--- config.mk ---
export PLATFORM = asap7
export DESIGN_NAME = pipe_stall_ctrl
export DESIGN_NICKNAME = d
export VERILOG_FILES = /design/src/rtl/pipe_stall_ctrl.sv
export SDC_FILE = /design/constraint.sdc
export NUM_CORES = 1
export LEC_CHECK = 0
export ABC_AREA = 1
export BUFFER_PORTS_ARGS = -buffer_cell BUFx3_ASAP7_75t_R
export CAP_MARGIN = 30
export CELL_PAD_IN_SITES_DETAIL_PLACEMENT = 1
export CELL_PAD_IN_SITES_GLOBAL_PLACEMENT = 2
export CORE_UTILIZATION = 33
export CORNER = BC
export DETAILED_ROUTE_END_ITERATION = 10
export GPL_ROUTABILITY_DRIVEN = 1
export PLACE_DENSITY_LB_ADDON = 0.2
export SLEW_MARGIN = 40
export SYNTH_ARGS = -nofsm -noshare
export SYNTH_HDL_FRONTEND = slang
export SYNTH_SLANG_ARGS = --single-unit
--- constraint.sdc ---
# times in ps, capacitances in fF
create_clock -name clk -period 210 [get_ports clk]
set_input_delay 10.5 -clock clk [delete_from_list [all_inputs] [get_ports clk]]
set_output_delay 10.5 -clock clk [all_outputs]
set_load 1 [all_outputs]
--- src/rtl/pipe_stall_ctrl.sv ---
// Stall/flush sequencer: merges load-use, divide and branch stalls into front-end enables.
// Mealy outputs in RUN; divide holds the front end for DIV_CYCLES cycles; branch flush spans 2 cycles.
module pipe_stall_ctrl #(
    parameter int ADDR_W     = 4,
    parameter int DIV_CYCLES = 16,
    parameter int CNT_W      = 16
) (
    input  logic              clk,
    input  logic              rst,
    input  logic [ADDR_W-1:0] EX_write_addr,
    input  logic [ADDR_W-1:0] DE_op1_addr,
    input  logic [ADDR_W-1:0] DE_op2_addr,
    input  logic              EX_readbit,
    input  logic              DE_div,
    input  logic              EX_branch_taken,
    output logic              fetchbuffenable,
    output logic              pcenable,
    output logic              zerocontrol,
    output logic              flush,
    output logic              div_go,
    output logic              div_wb,
    output logic [CNT_W-1:0]  stall_count
);

    localparam int DW = $clog2(DIV_CYCLES + 1);

    typedef enum logic [1:0] {
        RUN      = 2'd0,
        DIV_WAIT = 2'd1,
        FLUSH    = 2'd2
    } state_t;

    state_t            state_q, state_d;
    logic [DW-1:0]     div_cnt_q, div_cnt_d;
    logic [CNT_W-1:0]  stall_count_q, stall_count_d;

    logic hz;
    logic hold;
    logic flush_o;
    logic zc_o;
    logic go_o;
    logic wb_o;

    assign hz = !EX_readbit &&
                ((EX_write_addr == DE_op1_addr) || (EX_write_addr == DE_op2_addr));

    always_ff @(posedge clk) begin
        if (rst) begin
            state_q       <= RUN;
            div_cnt_q     <= '0;
            stall_count_q <= '0;
        end else begin
            state_q       <= state_d;
            div_cnt_q     <= div_cnt_d;
            stall_count_q <= stall_count_d;
        end
    end

    always_comb begin
        state_d   = state_q;
        div_cnt_d = div_cnt_q;
        case (state_q)
            RUN: begin
                if (EX_branch_taken) begin
                    state_d = FLUSH;
                end else if (hz) begin
                    state_d = RUN;
                end else if (DE_div) begin
                    state_d   = DIV_WAIT;
                    div_cnt_d = DW'(DIV_CYCLES - 1);
                end
            end
            DIV_WAIT: begin
                div_cnt_d = div_cnt_q - DW'(1);
                if (div_cnt_q == DW'(1)) begin
                    state_d = RUN;
                end
            end
            FLUSH:   state_d = RUN;
            default: state_d = RUN;
        endcase
    end

    // Reset forces every output low, overriding any in-flight divide or flush.
    always_comb begin
        hold    = 1'b0;
        flush_o = 1'b0;
        zc_o    = 1'b0;
        go_o    = 1'b0;
        wb_o    = 1'b0;
        if (!rst) begin
            case (state_q)
                RUN: begin
                    if (EX_branch_taken) begin
                        flush_o = 1'b1;
                    end else if (hz) begin
                        hold = 1'b1;
                        zc_o = 1'b1;
                    end else if (DE_div) begin
                        hold = 1'b1;
                        zc_o = 1'b1;
                        go_o = 1'b1;
                    end
                end
                DIV_WAIT: begin
                    hold = 1'b1;
                    zc_o = 1'b1;
                    wb_o = (div_cnt_q == DW'(1));
                end
                FLUSH: begin
                    flush_o = 1'b1;
                    zc_o    = 1'b1;
                end
                default: begin
                    hold = 1'b0;
                end
            endcase
        end
    end

    always_comb begin
        stall_count_d = stall_count_q;
        if (hold && (stall_count_q != {CNT_W{1'b1}})) begin
            stall_count_d = stall_count_q + CNT_W'(1);
        end
    end

    assign fetchbuffenable = hold;
    assign pcenable        = hold;
    assign zerocontrol     = zc_o;
    assign flush           = flush_o;
    assign div_go          = go_o;
    assign div_wb          = wb_o;
    assign stall_count     = rst ? '0 : stall_count_q;

endmodule
# Yosys cells after proc, flatten, opt, wreduce, memory -nomap -nowiden
# Cells that the tools add are included.
# classes
addsub,2
mul,0
div_mod_pow,0
order_cmp,0
eq_ne,11
n_shift,0
mux,26
bitwise,0
n_reduce_logical,9
# op_table
cell,count
$add A16 B1 Y16 const B,1
$mux W16,1
$ne A16 B16 Y1 const B,1
$mux W5,3
$mux W1,13
$pmux W5 S2,1
$eq A4 B4 Y1,2
$mux W2,4
$ne A2 B2 Y1 const B,4
$pmux W1 S2,3
$eq A5 B1 Y1 const B,1
$sub A5 B1 Y5 const B,1
$ne A4 B4 Y1 const B,1
$pmux W2 S2,1
$reduce_and A4 Y1,1
$eq A2 B1 Y1 const B,1
$eq A2 B2 Y1 const B,1
$logic_and A1 B1 Y1,2
$logic_not A2 Y1,1
$reduce_and A2 Y1,1
$reduce_bool A2 Y1,1
$reduce_or A2 Y1,1
$logic_not A1 Y1,1
$logic_or A1 B1 Y1,1
# totals
ff_bits,23
latchBits,0
ram_bits,0
rom_bits,0
out_inout_bits,22
n_memories,0

# Longest topological paths before layout
# depth
ltp_word,8
depth_mapped,11

# Worst setup path after synthesis
# Ideal clock, no wire load.
# synth_path
path_kind,register to register
from,register stall_count_q[0]
to,register stall_count_q[6]
setup_time_ps,15.4
arrival_time_ps,210.6
required_time_ps,194.6
path_slack_ps,-15.9
path_stages_with_launch,10
n_path_buf,1
cell_sequence,DFFHQNx1 > NOR2x2 > NAND3x2 > NOR3x2 > NAND3x2 > NOR3x2 > NOR2x2 > BUFx12f > NOR2x1 > NOR2x2
# synth_between
elab_chain_cells,2
elab_cells_between_ends,3
classes_between,1 x add/sub; 1 x eq/ne; 1 x reduce/logical
# synth_rtl
element,line_no,text
start: declaration,35,"logic [CNT_W-1:0] stall_count_q, stall_count_d;"
start signal: assignment,55,stall_count_q <= stall_count_d;
"parallel branches: the longest is 2 deep, another holds $add A16 B1 Y16",-,
# Parallel ways; which one is timed is not known.
# A chain may end at the register's enable or synchronous reset.

# Worst setup path after layout
# Ends and elaborated chain as after synthesis.

==> flow_metrics.env <==
export IMPL_wirelength_um=524
export IMPL_min_to="stall_count_q[11]"
export IMPL_final_cells=361
export IMPL_skew_ps=4.139
export IMPL_yosys_area_top_type="DFFHQNx1"
export IMPL_antennaDiodeCount=0
export IMPL_crit_path_max_fanout=6
export IMPL_grt_use_total=0.05401
export IMPL_ys_ff_latch=23
export IMPL_clkTransAtPathRegs_ps=28
export IMPL_tightest_slew_ps=86.16
export IMPL_timing_rr_start="stall_count_q[0]"
export IMPL_r2r_end="stall_count_q[6]"
export IMPL_outcome="completed"
export IMPL_layout_nets=311
export IMPL_fp_row_count=34
export IMPL_grt_overflow_total=0
export IMPL_arrival_ps=237
export IMPL_die_x_um=11.35
export IMPL_synth_area_top_cells="DFFHQNx1 (23%), NOR2x1 (15%), XOR2x2 (10%)"
export IMPL_path_cells="NOR2x2 > NAND2x2 > NOR3x1 > NAND3x1 > NOR2x2 > NAND3x2 > NAND2x2 > NOR2x1 > NOR2x2"
export IMPL_dr_pass1_iters=3
export IMPL_cts_resized=0
export IMPL_r2r_worst_path_cells=9
export IMPL_reg2reg_slack_ps=10
export IMPL_power_uw=457.7
export IMPL_detail_route_wl_per_cell_um=1.452
export IMPL_syn_to_final_growth_pct=24.80
export IMPL_place_congestion=0.5412
export IMPL_hp_start="rst"
export IMPL_coreArea_um2=85.26
export IMPL_hold_depth=4
export IMPL_drc_errors=0
export IMPL_clk_path_buf_depth=2
export IMPL_cts_sinks=23
export IMPL_grt_busiest_layer="M3"
export IMPL_grt_max_degree=30
export IMPL_multiInputGateArea_um2=20.16
export IMPL_drt_initial_drc_count=9
export IMPL_setup_viol=0
export IMPL_endpoint_kind="flip-flop"
export IMPL_avgSynthCellArea_um2=0.1244
export IMPL_grt_use_m2=0.1141
export IMPL_via_per_inst=5.416
export IMPL_port_buffers=38
export IMPL_fmax_mhz=4996
export IMPL_cp_slowest_cell="DFFHQNx2"
export IMPL_yosysWarnings=1
export IMPL_dieHeight_um=11.35
export IMPL_cts_buffers=3
export IMPL_m4_usage=0.02140
export IMPL_die_area_um2=128.9
export IMPL_vdd_drop_max_v=0.003247
export IMPL_leakage_uw=0.02380
export IMPL_utilization=0.4225
export IMPL_grt_use_m3=0.1161
export IMPL_layout_common_cells="BUFx3 (60), NOR2x1 (49), INVx1 (27)"
export IMPL_fin_crit_sh=0.9531
export IMPL_critPathLaunchType="flip-flop"
export IMPL_rsz0062_at_grt="yes"
export IMPL_cts_tree="built"
export IMPL_final_common_cell="BUFx3"
export IMPL_drtAntennaViolNets=0
export IMPL_drv_slew=0
export IMPL_ios=39
export IMPL_path_class="flip-flop to flip-flop"
export IMPL_synth_cell_types=27
export IMPL_yosysSeqAreaShare=0.2323
export IMPL_crit_path_max_incr_delay_ps=49
export IMPL_start_util=0.3386
export IMPL_pwr_density_cell_nw_per_um2=12710
export IMPL_postSynthCellCount=232
export IMPL_htreeDepth=1
export IMPL_clockRootBuffer="BUFx2"
export IMPL_syn_num_nets=249
export IMPL_synth_top_area_frac=0.2323
export IMPL_place_inst=348
export IMPL_required_ps=247
export IMPL_hold_viol_final=0
export IMPL_seq_area_um2=6.721
export IMPL_drv_cap=0
export IMPL_dpl_hpwl_um=434.3
export IMPL_fillerInstances=571
export IMPL_vias=1955
export IMPL_hold_path_class="input port to flip-flop"
export IMPL_relSlewSlack=0.7308
export IMPL_syn_area_um2=28.87
export IMPL_layout_min_cycle_time_ps=200.1
export IMPL_path_common_cell="NOR2x2"
export IMPL_grt_pass1_wl_um=896
export IMPL_drive_above_1_share=0.4096
export IMPL_grt_pass1_vias=2084
export IMPL_clk_latency_ps=37
-- sequential cells by signal (all words and copies together) (netlist names) --
signal and count:
div_cnt_q 5, state_q 2, stall_count_q 16
-- layout make-up --
cell class	instances	share of cell area
flip-flops and latches	23	0.1866
multi-input cells	175	0.5597
well taps	68	0.05504
repair buffers	64	0.1578
clock buffers	4	0.008094
inverters	27	0.03278
-- through the flow --
| stage | TNS (ps) | cell area, um^2 | hold slack [ps] | setup slack, ps |
|---|---|---|---|---|
| 3_3_place_gp | 0 | 34.86 | 24.95 | 3.971 |
| 3_5_place_dp | 0 | 34.86 | 25.10 | 3.477 |
| 5_1_grt | -0.2685 | 36.03 | 2.084 | -0.2685 |
| 6_report | 0 | 36.03 | 2.236 | 9.858 |
| 2_1_floorplan | -53.84 | 28.88 | 11.56 | -9.290 |
| 4_1_cts | 0 | 35.30 | 1.818 | 1.965 |
-- per-layer routing --
metal | part of all wire | vias to the layer above | wire, um
M6 | 0 | 0 | 0
M4 | 0.065 | 21 | 34
M2 | 0.40 | 1028 | 212
M3 | 0.51 | 58 | 266
M5 | 0.021 | 0 | 11
M7 | 0 | - | 0
M1 | - | 848 | -
-- logic make-up (layout without fill, tap and decap cells) --
kind of cell	count (synthesis)	count (layout)	share of synthesized area
simple gates	105	105	0.3808
xor+xnor	26	26	0.1444
buf+inv	34	95	0.06919
compound gates	44	44	0.1732
flops	23	23	0.2323
-- cells in the mapped netlist --
master,instances
BUFx6f,1
AND2x2,8
NAND2x2,2
XOR2x2,18
NAND3x1,3
NOR3x2,2
NOR2x2,6
NAND3x2,3
NAND2x1,22
BUFx12f,1
XNOR2x2,8
AOI21x1,15
DFFHQNx1,23
OA21x2,3
BUFx2,4
AND3x1,7
NOR2x1,49
AND4x1,2
AO21x1,8
INVx1,27
AOI211x1,1
AO32x1,1
NOR3x1,1
BUFx4f,1
AOI221x1,1
OA211x2,1
OAI21x1,14
-- worst max-delay path: cells and delay by family, from the launching register on --
kind	cells	cell delay (ps)
flip-flops	1	49
AND/OR/NAND/NOR	9	149
-- timing repair --
action	in CTS	in global routing
endpoints found under the setup margin	0	6
hold buffers	2	0
hold endpoints to repair	1	0
setup buffers	0	7
-- worst max-delay path by stage --
stage | start | end | slack [ps]
floorplan | stall_count_q[0] | stall_count_q[6] | -9
global placement | stall_count_q[1] | stall_count_q[6] | 4
detailed placement | stall_count_q[1] | stall_count_q[6] | 3
CTS | state_q[0] | zerocontrol | 2
global route | stall_count_q[0] | stall_count_q[6] | -0.3
finish | stall_count_q[0] | stall_count_q[6] | 10
-- where the power goes --
part | switching [uW] | leakage, uW | internal [uW]
Sequential | 15.4 | 0.00379 | 184
Clock | 52.5 | 0.000174 | 25.6
Combinational | 84.1 | 0.0198 | 96.3
Total | 152 | 0.0238 | 306
(Power assumes the default switching activity.)
